## config.mk

```make
export PLATFORM = ihp-sg13g2
export DESIGN_NAME = mssd_frame_sequencer_flat
export DESIGN_NICKNAME = d
export VERILOG_FILES = /design/src/rtl/mssd_frame_sequencer_if.sv /design/src/rtl/mssd_frame_sequencer.sv /design/src/flat_wrapper.sv
export SDC_FILE = /design/constraint.sdc
export NUM_CORES = 1
export LEC_CHECK = 0
export BUFFER_PORTS_ARGS = -buffer_cell sg13g2_buf_2
export CAP_MARGIN = 20
export CORE_MARGIN = 20
export CORE_UTILIZATION = 60
export CTS_CLUSTER_SIZE = 8
export DETAILED_ROUTE_END_ITERATION = 16
export PLACE_DENSITY = 0.93
export SLEW_MARGIN = 20
export SYNTH_ARGS = -nofsm -noshare
export SYNTH_HDL_FRONTEND = slang
export SYNTH_SLANG_ARGS = --single-unit
```

## constraint.sdc

```tcl
create_clock -name clk -period 1.9 [get_ports clk]
set_input_delay 0.095 -clock clk [delete_from_list [all_inputs] [get_ports clk]]
set_output_delay 0.095 -clock clk [all_outputs]
set_load 0.02 [all_outputs]
```

## src/rtl/mssd_frame_sequencer_if.sv

```systemverilog
// Handshake bundle for mssd_frame_sequencer: serial input, byte output stream and status pulses.
// master = the sequencer, slave = the serial source / byte consumer.
interface mssd_frame_sequencer_if;
    logic       si;
    logic       out_ready;
    logic [7:0] out_data;
    logic [1:0] out_port;
    logic       out_valid;
    logic       frame_done;
    logic       error;
    logic       busy;

    modport master (
        input  si, out_ready,
        output out_data, out_port, out_valid, frame_done, error, busy
    );

    modport slave (
        output si, out_ready,
        input  out_data, out_port, out_valid, frame_done, error, busy
    );
endinterface

```

## src/rtl/mssd_frame_sequencer.sv

```systemverilog
// Serial frame sequencer: start bit, 2-bit port, 4-bit count N, then N MSB-first bytes.
// Define MSSD_PARITY_EN to add an even-parity bit after every data byte.
module mssd_frame_sequencer (
    input logic                    clk,
    input logic                    rst,
    mssd_frame_sequencer_if.master bus
);
    typedef enum logic [1:0] {IDLE, HDR, DATA, DRAIN} state_t;

`ifdef MSSD_PARITY_EN
    localparam logic [3:0] BIT_LAST = 4'd8;
    logic [7:0] shift;
    logic       parity_ok;
`else
    localparam logic [3:0] BIT_LAST = 4'd7;
    logic [6:0] shift;
`endif

    state_t     state;
    logic [3:0] bit_cnt;
    logic [3:0] byte_cnt;
    logic [1:0] port_q;
    logic [5:0] hdr_word;
    logic [7:0] data_byte;
    logic       stall;

    always_comb begin
        hdr_word = {shift[4:0], bus.si};
`ifdef MSSD_PARITY_EN
        data_byte = shift;
        parity_ok = ~(^{shift, bus.si});
`else
        data_byte = {shift, bus.si};
`endif
        stall = bus.out_valid & ~bus.out_ready;
    end

    always_ff @(posedge clk or posedge rst) begin
        if (rst) begin
            state          <= IDLE;
            bit_cnt        <= '0;
            byte_cnt       <= '0;
            shift          <= '0;
            port_q         <= '0;
            bus.out_data   <= '0;
            bus.out_port   <= '0;
            bus.out_valid  <= 1'b0;
            bus.frame_done <= 1'b0;
            bus.error      <= 1'b0;
            bus.busy       <= 1'b0;
        end else begin
            bus.frame_done <= 1'b0;
            bus.error      <= 1'b0;
            if (bus.out_valid && bus.out_ready)
                bus.out_valid <= 1'b0;

            case (state)
                IDLE: begin
                    if (!bus.si) begin
                        state    <= HDR;
                        bus.busy <= 1'b1;
                        bit_cnt  <= '0;
                    end
                end

                HDR: begin
                    shift <= {shift[$bits(shift)-2:0], bus.si};
                    if (bit_cnt == 4'd5) begin
                        port_q   <= hdr_word[5:4];
                        byte_cnt <= hdr_word[3:0];
                        bit_cnt  <= '0;
                        if (hdr_word[3:0] == 4'd0) begin
                            state          <= IDLE;
                            bus.busy       <= 1'b0;
                            bus.frame_done <= 1'b1;
                        end else begin
                            state <= DATA;
                        end
                    end else begin
                        bit_cnt <= bit_cnt + 4'd1;
                    end
                end

                DATA: begin
                    if (bit_cnt != BIT_LAST) begin
                        shift   <= {shift[$bits(shift)-2:0], bus.si};
                        bit_cnt <= bit_cnt + 4'd1;
                    end else begin
                        bit_cnt <= '0;
                        // A bad-parity byte is dropped before the overflow check can see it.
`ifdef MSSD_PARITY_EN
                        if (!parity_ok) begin
                            bus.error <= 1'b1;
                            byte_cnt  <= byte_cnt - 4'd1;
                            if (byte_cnt == 4'd1)
                                state <= DRAIN;
                        end else
`endif
                        if (stall) begin
                            bus.error     <= 1'b1;
                            bus.out_valid <= 1'b0;
                            bus.busy      <= 1'b0;
                            byte_cnt      <= '0;
                            state         <= IDLE;
                        end else begin
                            bus.out_data  <= data_byte;
                            bus.out_port  <= port_q;
                            bus.out_valid <= 1'b1;
                            byte_cnt      <= byte_cnt - 4'd1;
                            if (byte_cnt == 4'd1)
                                state <= DRAIN;
                        end
                    end
                end

                DRAIN: begin
                    // Also covers a dropped final byte, where nothing is pending.
                    if (!bus.out_valid || bus.out_ready) begin
                        bus.out_valid  <= 1'b0;
                        bus.frame_done <= 1'b1;
                        bus.busy       <= 1'b0;
                        state          <= IDLE;
                    end
                end

                default: state <= IDLE;
            endcase
        end
    end
endmodule

```

## src/flat_wrapper.sv

```systemverilog
// flat-port wrapper written by rule: the top's interface ports become plain ports
module mssd_frame_sequencer_flat 
  (clk, rst, bus_si, bus_out_ready, bus_out_data, bus_out_port, bus_out_valid, bus_frame_done, bus_error, bus_busy);
  mssd_frame_sequencer_if bus_i ();
  input logic clk;
  input logic rst;
  input wire logic [$bits(bus_i.si)-1:0] bus_si;
  input wire logic [$bits(bus_i.out_ready)-1:0] bus_out_ready;
  output wire logic [$bits(bus_i.out_data)-1:0] bus_out_data;
  output wire logic [$bits(bus_i.out_port)-1:0] bus_out_port;
  output wire logic [$bits(bus_i.out_valid)-1:0] bus_out_valid;
  output wire logic [$bits(bus_i.frame_done)-1:0] bus_frame_done;
  output wire logic [$bits(bus_i.error)-1:0] bus_error;
  output wire logic [$bits(bus_i.busy)-1:0] bus_busy;
  assign bus_i.si = bus_si;
  assign bus_i.out_ready = bus_out_ready;
  assign bus_out_data = bus_i.out_data;
  assign bus_out_port = bus_i.out_port;
  assign bus_out_valid = bus_i.out_valid;
  assign bus_frame_done = bus_i.frame_done;
  assign bus_error = bus_i.error;
  assign bus_busy = bus_i.busy;
  mssd_frame_sequencer u_core (.clk(clk), .rst(rst), .bus(bus_i));
endmodule
```

==> results of run 1 <==
layer usage:
| layer | part of all wire | wire, um | global-route usage | vias up |
|---|---|---|---|---|
| Metal5 | 0 | 0 | 0 | - |
| Metal4 | 0.073 | 378 | 0.00314 | 0 |
| Metal3 | 0.39 | 2010 | 0.0851 | 78 |
| Metal2 | 0.54 | 2770 | 0.175 | 589 |
| Metal1 | - | - | - | 638 |
through the flow:
step | total power [uW] | instances
after floorplan | 1860 | 150
after global placement | 1980 | 172
after detailed placement | 2030 | 172
after CTS | 2390 | 188
after global routing | 2500 | 188
final | 2390 | 188
state kept, by name, summed over array words and instances, names as in the netlist:
| signal | count |
|---|---|
| u_core.bit_cnt | 4 |
| u_core.bus.busy | 1 |
| u_core.bus.error | 1 |
| u_core.bus.frame_done | 1 |
| u_core.bus.out_data | 8 |
| u_core.bus.out_port | 2 |
| u_core.bus.out_valid | 1 |
| u_core.byte_cnt | 4 |
| u_core.port_q | 2 |
| u_core.shift | 7 |
| u_core.state | 2 |
layout by cell type, fill, tap and decap left out, drive strengths merged:
master	instances
nor4	2
nor2	6
nand3	7
nand2b	6
a22oi	2
nand2	12
o21ai	7
a21oi	5
mux2	20
or2	2
a21o	4
mux4	2
buf	38
dfrbpq	33
nor3	4
a221oi	5
nor2b	7
nand3b	5
nand4	5
inv	16
power by group through the flow:
stage / clock [uW] / sequential, uW / combinational [uW]
floorplan: 0 / 1410 / 454
global placement: 0 / 1410 / 569
detailed placement: 0 / 1430 / 603
CTS: 364 / 1420 / 608
global route: 391 / 1440 / 666
finish: 358 / 1420 / 610
how the worst max path moves through the flow:
stage	end	slack [ns]
final	u_core.bus.out_port[1]$_DFFE_PP0P_	0.46
after detailed placement	u_core.bus.out_port[1]$_DFFE_PP0P_	0.49
after floorplan	u_core.bus.out_data[0]$_DFFE_PP0P_	0.82
after global placement	u_core.bus.out_data[7]$_DFFE_PP0P_	0.57
after CTS	u_core.bus.out_port[1]$_DFFE_PP0P_	0.48
after global routing	u_core.bus.out_port[1]$_DFFE_PP0P_	0.36
layout make-up:
cell class,count,area share
Sequential cell,33,0.493
Multi-Input combinational cell,101,0.368
Timing Repair Buffer,29,0.0735
Clock buffer,9,0.0398
Inverter,9,0.0149
Clock inverter,7,0.0116
logic make-up (layout without fill, tap and decap cells):
family                 after synthesis  after routing  synth area share
DFF                                 33             33             0.548
AOI/OAI and AO/OA                   23             23            0.0861
buffers and inverters               16             54            0.0425
and+or+nand+nor                     56             56             0.174
muxes                               22             22             0.149
tightest hold or removal path, cell delays in order:
cell	delay [ns]
buf_2	0.06
nor4_1	0.06
nand4_1	0.06
a21oi_1	0.09
==> metrics.md, run 1 <==
| Metric | Value |
|---|---|
| Outcome | `completed` |
| Place WS | `slightly below 0.5 ns` |
| Fillers | `178` |
| # diodes | `0` |
| CP Launch Type | `flop` |
| DIE WIDTH | `around 110 um` |
| Post-route cell area | `3280 um2` |
| CTS Hold Buffers Added | `0` |
| Ports | `18` |
| Switch Pwr | `between 600 and 700 uW` |
| Post-route DRC | `0` |
| Number of CTS-inserted buffers | `9` |
| WS Path Type | `reg -> reg` |
| Hold path startpoint | `bus_si` |
| Worst Path Arrival | `1.55 ns` |
| DR iter-0 viols | `181` |
| RSZ-0062 raised after global routing | `false` |
| GP Congestion | `0.465` |
| Nets | `187` |
| Initial antenna violation count | `0` |
| Clk buf depth | `2` |
| TritonCTS sink count | `33` |
| Leakage | `~0.096 uW` |
| CTS Root Cell | `buf_4` |
| Share of layout cells above drive strength 1 | `0.149` |
| Syn Inst Count | `150` |
| Final core occ | `0.734` |
| Worst IR Drop VDD | `0.00537 V` |
| Combinational share of power | `0.256` |
| CTS tree | `done` |
| Worst Hold End | `u_core.bus.frame_done$_DFF_PP0_` |
| Ranking of synthesized cells by area | `dfrbpq_1 55%, mux2_1 12%, nand2_1 3.0%` |
| Worst path max stage delay | `between 0.2 and 0.3 ns` |
| Fin crit share | `0.760` |
| Via count | `approximately 1.3k` |
| Per-cell routed wire length | `approximately 27 um` |
| Endpoints failing setup | `0` |
| Grt total ovfl | `0` |
| Clk pin slew, worst setup/hold paths | `0.04 ns` |
| Slowest-stage cell, CP | `nand3_1` |
| Netlist Area Pre-Place | `2950 um2` |
| Drt pass-1 iters | `4` |
| Buf+Inv Stages, Crit Path | `1` |
| Synth Flop Type | `dfrbpq_1` |
| Worst skew pair latency | `0.23 ns` |
| Yosys top cell by area | `dfrbpq_1` |
| Vias/cell | `about 6.9` |
| Post-synth top area share | `0.548` |
| Hold crit path type | `in -> reg` |
| Mean Syn Cell Area | `19.7 um2` |
| Gr usage total | `0.0628` |
| Seq/Total Area, Yosys | `0.548` |
| Final hold viol count | `0` |
| Die area | `12100 um2` |
| Cell internal pwr | `1770 uW` |
| RR Startpoint | `u_core.bit_cnt[2]$_DFFE_PP0P_` |
| Synth cell count leaders | `33 x dfrbpq_1, 20 x mux2_1, 12 x nand2_1` |
| Clk_skew | `~0.01 ns` |
| Worst path top cell family by delay | `simple AND/OR/NAND/NOR gates` |
| Synthesized flop and latch total | `33` |
| Detail Placement HPWL | `between 3 and 4 mm` |
| Register Area | `between 1500 and 2000 um2` |
| CTS resizes | `0` |
| R2r setup slk | `about 0.46 ns` |
| Hold Path Depth | `4` |
| Max Slew Vio Count | `0` |
| Final setup TNS | `0 ns` |
| Unique cell type count in the Yosys netlist | `25` |
| Setup ws final | `~0.46 ns` |
| Clock power share | `0.150` |
| I/O Buffers | `17` |
| Pins over their fanout limit | `0` |
| Crit path launch | `u_core.bit_cnt[2]$_DFFE_PP0P_` |
| Footprint of the multi-input gates | `1210 um2` |
| Critical Path Sink Type | `flop` |
| Layout area overhead | `11.3%` |
| Most frequent cell after synthesis | `dfrbpq_1` |
| Seq pwr share | `0.595` |
| PwrDens | `727 nW/um2` |
| R2R Path End | `u_core.bus.out_port[1]$_DFFE_PP0P_` |
| Die H | `110 um` |
| Slew margin rel. | `0.899` |
| Initial core utilization | `0.659` |
| CP cell instances | `nor2b_2 > nand3_1 > nor2_2 > buf_1 > mux2_1` |
| Antenna viol nets, final | `0` |
| Dpl cell area | `a little over 3000 um2` |
| First-pass GRT wire length | `8.31 mm` |
| Syn nets | `154` |
| Drt total wl | `5.15 mm` |
| Yosys synthesis warning count | `1` |
| Vias in the first global route | `1284` |
| Path depth of the worst reg2reg path | `5` |
| Final min period | `1.44 ns` |
| Largest net degree at the start of global routing | `9` |
| Tap cells | `0` |
| Slew at the pin closest to its max-slew limit | `0.252 ns` |
| Switching share of power | `0.259` |
| Total core area | `between 4000 and 5000 um2` |
| FMAX | `0.693 GHz` |
| Max-cap violations | `0` |
| CP required | `~2 ns` |
| Hold Worst Slack | `0.187 ns` |
| Post-CTS Setup Inserts | `0` |
| H-tree depth | `3` |
| # rows | `17` |
| Critical path depth | `5` |
| Crit-path max FO | `8` |
(Power assumes the default switching activity.)
==> run 2: changes to the inputs <==
Settings changed: CORE_UTILIZATION 60 to 52, PLACE_DENSITY 0.93 to 0.86.
Clock period 1.9 ns to 1.3 ns, I/O delays scaled along.
==> metrics.md, run 2 (synthesis results as in run 1) <==
| Metric | Value |
|---|---|
| Via count | `1280` |
| Per-cell routed wire length | `~27 um` |
| H-tree depth | `3` |
| Clk buf depth | `2` |
| RSZ-0062 raised after global routing | `false` |
| Final setup TNS | `0 ns` |
| Detail Placement HPWL | `3.96 mm` |
| Critical Path Sink Type | `flop` |
| WS Path Type | `reg -> reg` |
| CP Launch Type | `flop` |
| Register bank with the most flops | `u_core.bus.out_data` |
| Final hold viol count | `0` |
| # diodes | `0` |
| Max reg flops | `8` |
| Worst path max stage delay | `0.22 ns` |
| Vias/cell | `6.60` |
| Hold crit path type | `in -> reg` |
| Switching share of power | `0.260` |
| Clock power share | `0.150` |
| Worst skew pair latency | `0.22 ns` |
| Hold Worst Slack | `about 0.15 ns` |
| TritonCTS sink count | `33` |
| Place WS | `0.0733 ns` |
| Drt pass-1 iters | `4` |
| Fin crit share | `0.897` |
| Total core area | `~5400 um2` |
| Tap cells | `0` |
| Die H | `115 um` |
| Fillers | `263` |
| Ports | `18` |
| Worst Path Arrival | `1.27 ns` |
| DR iter-0 viols | `76` |
| I/O Buffers | `17` |
| Max-cap violations | `0` |
| Buf+Inv Stages, Crit Path | `1` |
| Commonest non-fill, non-tap cells in the layout | `33 x dfrbpq_1, 20 x mux2_1, 18 x buf_2` |
| Clk pin slew, worst setup/hold paths | `0.04 ns` |
| CP required | `1.40 ns` |
| Nets | `193` |
| Cell internal pwr | `~2600 uW` |
| PwrDens | `1040 nW/um2` |
| Antenna viol nets, final | `0` |
| Leakage | `0.146 uW` |
| Slew margin rel. | `0.910` |
| Worst path top cell family by delay | `simple AND/OR/NAND/NOR gates` |
| Clk_skew | `0.00712 ns` |
| Seq pwr share | `0.595` |
| Outcome | `completed` |
| Crit-path max FO | `6` |
| Worst IR Drop VDD | `0.00642 V` |
| Slew at the pin closest to its max-slew limit | `0.226 ns` |
| CTS resizes | `0` |
| # rows | `19` |
| Share of layout cells above drive strength 1 | `0.165` |
| Die area | `13300 um2` |
| Largest registers | `u_core.bus.out_data (8), u_core.shift (7)` |
| CP cell instances | `buf_1 > nand2b_1 > o21ai_1 > nor2b_1 > mux2_1` |
| Max Slew Vio Count | `0` |
| Post-route cell area | `3360 um2` |
| Combinational share of power | `0.255` |
| Grt total ovfl | `0` |
| Initial antenna violation count | `0` |
| Endpoints failing setup | `0` |
| Vias in the first global route | `1275` |
| CTS tree | `done` |
| Slowest-stage cell, CP | `dfrbpq_1` |
| Commonest non-fill, non-tap cell in the layout | `dfrbpq_1` |
| Final min period | `1.17 ns` |
| First-pass GRT wire length | `8.32 mm` |
| Number of CTS-inserted buffers | `9` |
| Initial core utilization | `0.548` |
| Post-route DRC | `0` |
| Largest net degree at the start of global routing | `9` |
| Dpl cell area | `3180 um2` |
| FMAX | `~0.86 GHz` |
| GP Congestion | `between 0.4 and 0.5` |
| DIE WIDTH | `115 um` |
| Drt total wl | `~5.2 mm` |
| Pins over their fanout limit | `0` |
| Gr usage total | `0.0567` |
| Layout area overhead | `13.9%` |
| CTS Root Cell | `buf_4` |
| Setup ws final | `0.134 ns` |
| Final core occ | `0.624` |
| Switch Pwr | `910 uW` |
[run 2: area by class of cell]
cell class / count / area, um2 / area share
Sequential cell: 33 / 1620 / 0.481
Clock inverter: 7 / 38.1 / 0.0113
Clock buffer: 9 / 131 / 0.0389
Inverter: 9 / 49.0 / 0.0146
Multi-Input combinational cell: 101 / 1210 / 0.359
Timing Repair Buffer: 35 / 318 / 0.0945
[run 2: worst paths after layout]
kind	cells past startpoint	to	start	slack, ns
min in group asynchronous	2	u_core.bus.out_data[5]$_DFFE_PP0P_	rst	0.17
min	4	u_core.bus.frame_done$_DFF_PP0_	bus_si	0.15
max in group asynchronous	5	u_core.bus.out_data[0]$_DFFE_PP0P_	rst	0.66
min reg2reg	2	u_core.bus.busy$_DFFE_PP0P_	u_core.bus.busy$_DFFE_PP0P_	0.30
max reg2reg	5	u_core.byte_cnt[0]$_DFFE_PP0P_	u_core.state[1]$_DFFE_PP0P_	0.13
max	5	u_core.byte_cnt[0]$_DFFE_PP0P_	u_core.state[1]$_DFFE_PP0P_	0.13
[run 2: through the flow]
step / power, uW / instances
2_1_floorplan: 2720 / 150
3_3_place_gp: 2920 / 176
3_5_place_dp: 2980 / 177
4_1_cts: 3510 / 193
5_1_grt: 3680 / 194
6_report: 3500 / 194
[run 2: worst reg2reg max path: stages, from the launching register on]
cell and delay [ns]:
dfrbpq_1 0.22, buf_1 0.13, nand2b_1 0.16, o21ai_1 0.21, nor2b_1 0.16, mux2_1 0.17
[run 2: power groups by stage]
stage	sequential, uW	combinational, uW	clock, uW
final	2090	894	524
after global routing	2120	978	586
after detailed placement	2100	880	0
after global placement	2080	843	0
after CTS	2080	888	538
after floorplan	2060	663	0
[run 2: routing by layer]
layer   global-route usage  vias to the layer above  wire length, um
Metal2               0.149                      578             2840
Metal1                   -                      650                -
Metal3              0.0861                       50             2180
Metal4                   0                        2              205
Metal5                   0                        -                3
[run 2: repair_timing]
action,CTS,global route
setup buffers,0,1
hold buffers,0,0
endpoints found under the setup margin,0,2
==> run 3: changes to the inputs <==
Settings changed: CORE_UTILIZATION 52 to 57, PLACE_DENSITY 0.86 to 0.89.
Clock period 1.3 ns to 1.2 ns, I/O delays scaled along.
==> metrics.md, run 3 (synthesis results as in run 1) <==
| Metric | Value |
|---|---|
| Leakage | `0.120 uW` |
| Worst path top cell family by delay | `simple AND/OR/NAND/NOR gates` |
| Grt total ovfl | `0` |
| Number of CTS-inserted buffers | `9` |
| Detail Placement HPWL | `3.97 mm` |
| Initial core utilization | `0.606` |
| Commonest non-fill, non-tap cell in the layout | `dfrbpq_1` |
| Slew margin rel. | `0.887` |
| Clk pin slew, worst setup/hold paths | `0.04 ns` |
| Initial antenna violation count | `0` |
| Max-cap violations | `0` |
| Final setup TNS | `0 ns` |
| Worst Path Arrival | `1.24 ns` |
| DIE WIDTH | `112 um` |
| Tap cells | `0` |
| Slew at the pin closest to its max-slew limit | `0.284 ns` |
| Hold crit path type | `in -> reg` |
| WS Path Type | `reg -> reg` |
| CP required | `1.31 ns` |
| Total core area | `4870 um2` |
| RR Startpoint | `u_core.state[1]$_DFFE_PP0P_` |
| Die area | `roughly 13000 um2` |
| GP Congestion | `approximately 0.48` |
| CTS tree | `done` |
| Pins over their fanout limit | `0` |
| Final hold viol count | `0` |
| Worst path max stage delay | `0.24 ns` |
| Crit path launch | `u_core.state[1]$_DFFE_PP0P_` |
| RSZ-0062 raised after global routing | `false` |
| Register bank with the most flops | `u_core.bus.out_data` |
| Ports | `18` |
| First-pass GRT wire length | `8.20 mm` |
| Post-route cell area | `3330 um2` |
| H-tree depth | `3` |
| Buf+Inv Stages, Crit Path | `1` |
| Outcome | `completed` |
| Commonest non-fill, non-tap cells in the layout | `33 x dfrbpq_1, 20 x mux2_1, 19 x buf_2` |
| # diodes | `0` |
| Per-cell routed wire length | `between 20 and 30 um` |
| Via count | `between 1k and 1.5k` |
| Slowest-stage cell, CP | `dfrbpq_1` |
| CP cell instances | `nor2b_1 > buf_1 > nand4_1 > a221oi_1 > a21o_1` |
| Final min period | `1.13 ns` |
| Post-route DRC | `0` |
| Share of layout cells above drive strength 1 | `0.160` |
| Hold path startpoint | `bus_si` |
| Worst skew pair latency | `0.22 ns` |
| Die H | `~110 um` |
| Vias/cell | `6.80` |
| TritonCTS sink count | `33` |
| Crit-path max FO | `7` |
| Gr usage total | `0.0625` |
| Fin crit share | `0.941` |
| Worst IR Drop VDD | `0.0126 V` |
| DR iter-0 viols | `131` |
| Layout area overhead | `13.0%` |
| Drt pass-1 iters | `4` |
| Endpoints failing setup | `0` |
| Largest registers | `u_core.bus.out_data (8), u_core.shift (7)` |
| # rows | `18` |
| Vias in the first global route | `between 1k and 1.5k` |
| Max Slew Vio Count | `0` |
| Clk buf depth | `2` |
| Post-CTS Setup Inserts | `0` |
| FMAX | `approximately 0.9 GHz` |
| CP Launch Type | `flop` |
| Largest net degree at the start of global routing | `9` |
| Max reg flops | `8` |
| I/O Buffers | `17` |
| Dpl cell area | `approximately 3200 um2` |
| Critical Path Sink Type | `flop` |
| CTS Root Cell | `buf_4` |
| R2r setup slk | `0.07 ns` |
| Antenna viol nets, final | `0` |
| PwrDens | `1130 nW/um2` |
| Nets | `193` |
| Clk_skew | `0.00413 ns` |
| Drt total wl | `5.16 mm` |
==> run 3: changes by cell type in the layout (fill, tap and decap cells not counted) <==
| cell | previous run | this run |
|---|---|---|
| buf_1 | 14 | 16 |
| a21o_1 | 4 | 3 |
| buf_8 | 1 | 0 |
| buf_4 | 11 | 9 |
| a21o_2 | 0 | 1 |
| buf_2 | 18 | 19 |
==> run 3: area by class of cell <==
| class | instances | area (um2) |
|---|---|---|
| Sequential cell | 33 | 1620 |
| Fill cell | 201 | 1530 |
| Inverter | 9 | 49.0 |
| Clock inverter | 7 | 38.1 |
| Timing Repair Buffer | 35 | 288 |
| Multi-Input combinational cell | 101 | 1210 |
| Clock buffer | 9 | 131 |
==> run 3: stage by stage <==
step / power, uW / hold slack (ns) / utilization / std cells / setup WS, ns
3_3_place_gp: 3150 / 0.281 / 0.649 / 178 / 0.110
6_report: 3780 / 0.152 / 0.685 / 194 / 0.0703
2_1_floorplan: 2950 / 0.252 / - / 150 / 0.124
3_5_place_dp: 3220 / 0.280 / 0.649 / 178 / 0.0518
4_1_cts: 3780 / 0.144 / 0.684 / 194 / 0.0427
5_1_grt: 3950 / 0.145 / 0.685 / 194 / 0.00654
==> run 3: worst paths after layout <==
check                                                  end  depth (start not counted)
max                         u_core.byte_cnt[3]$_DFFE_PP0P_                          5
min                        u_core.bus.frame_done$_DFF_PP0_                          4
max reg2reg                 u_core.byte_cnt[3]$_DFFE_PP0P_                          5
min reg2reg                    u_core.bus.busy$_DFFE_PP0P_                          2
max in group asynchronous      u_core.shift[6]$_DFFE_PP0P_                          3
min in group asynchronous      u_core.shift[4]$_DFFE_PP0P_                          2
==> run 3: repair_timing <==
action,4_1_cts,5_1_grt
hold buffers,0,0
endpoints found under the setup margin,0,8
resized for setup,0,2
==> run 3: report_power, final <==
group	total, uW	internal (uW)	switching [uW]
clock	557	292	266
combinational	966	498	468
sequential	2260	2020	234
total	3780	2810	967
==> run 3: metal layers <==
metal	vias to the layer above	track usage	wire, um
Metal1	658	-	-
Metal2	579	0.172	2680
Metal3	82	0.0840	2050
Metal4	0	0.00785	422
Metal5	-	0	0
==> run 3: worst register-to-register path, delay by kind of cell, from the launching register on <==
kind | cells | stage delay (ns)
flops | 1 | 0.24
simple gates | 2 | 0.34
compound gates | 2 | 0.27
buf+inv | 1 | 0.18
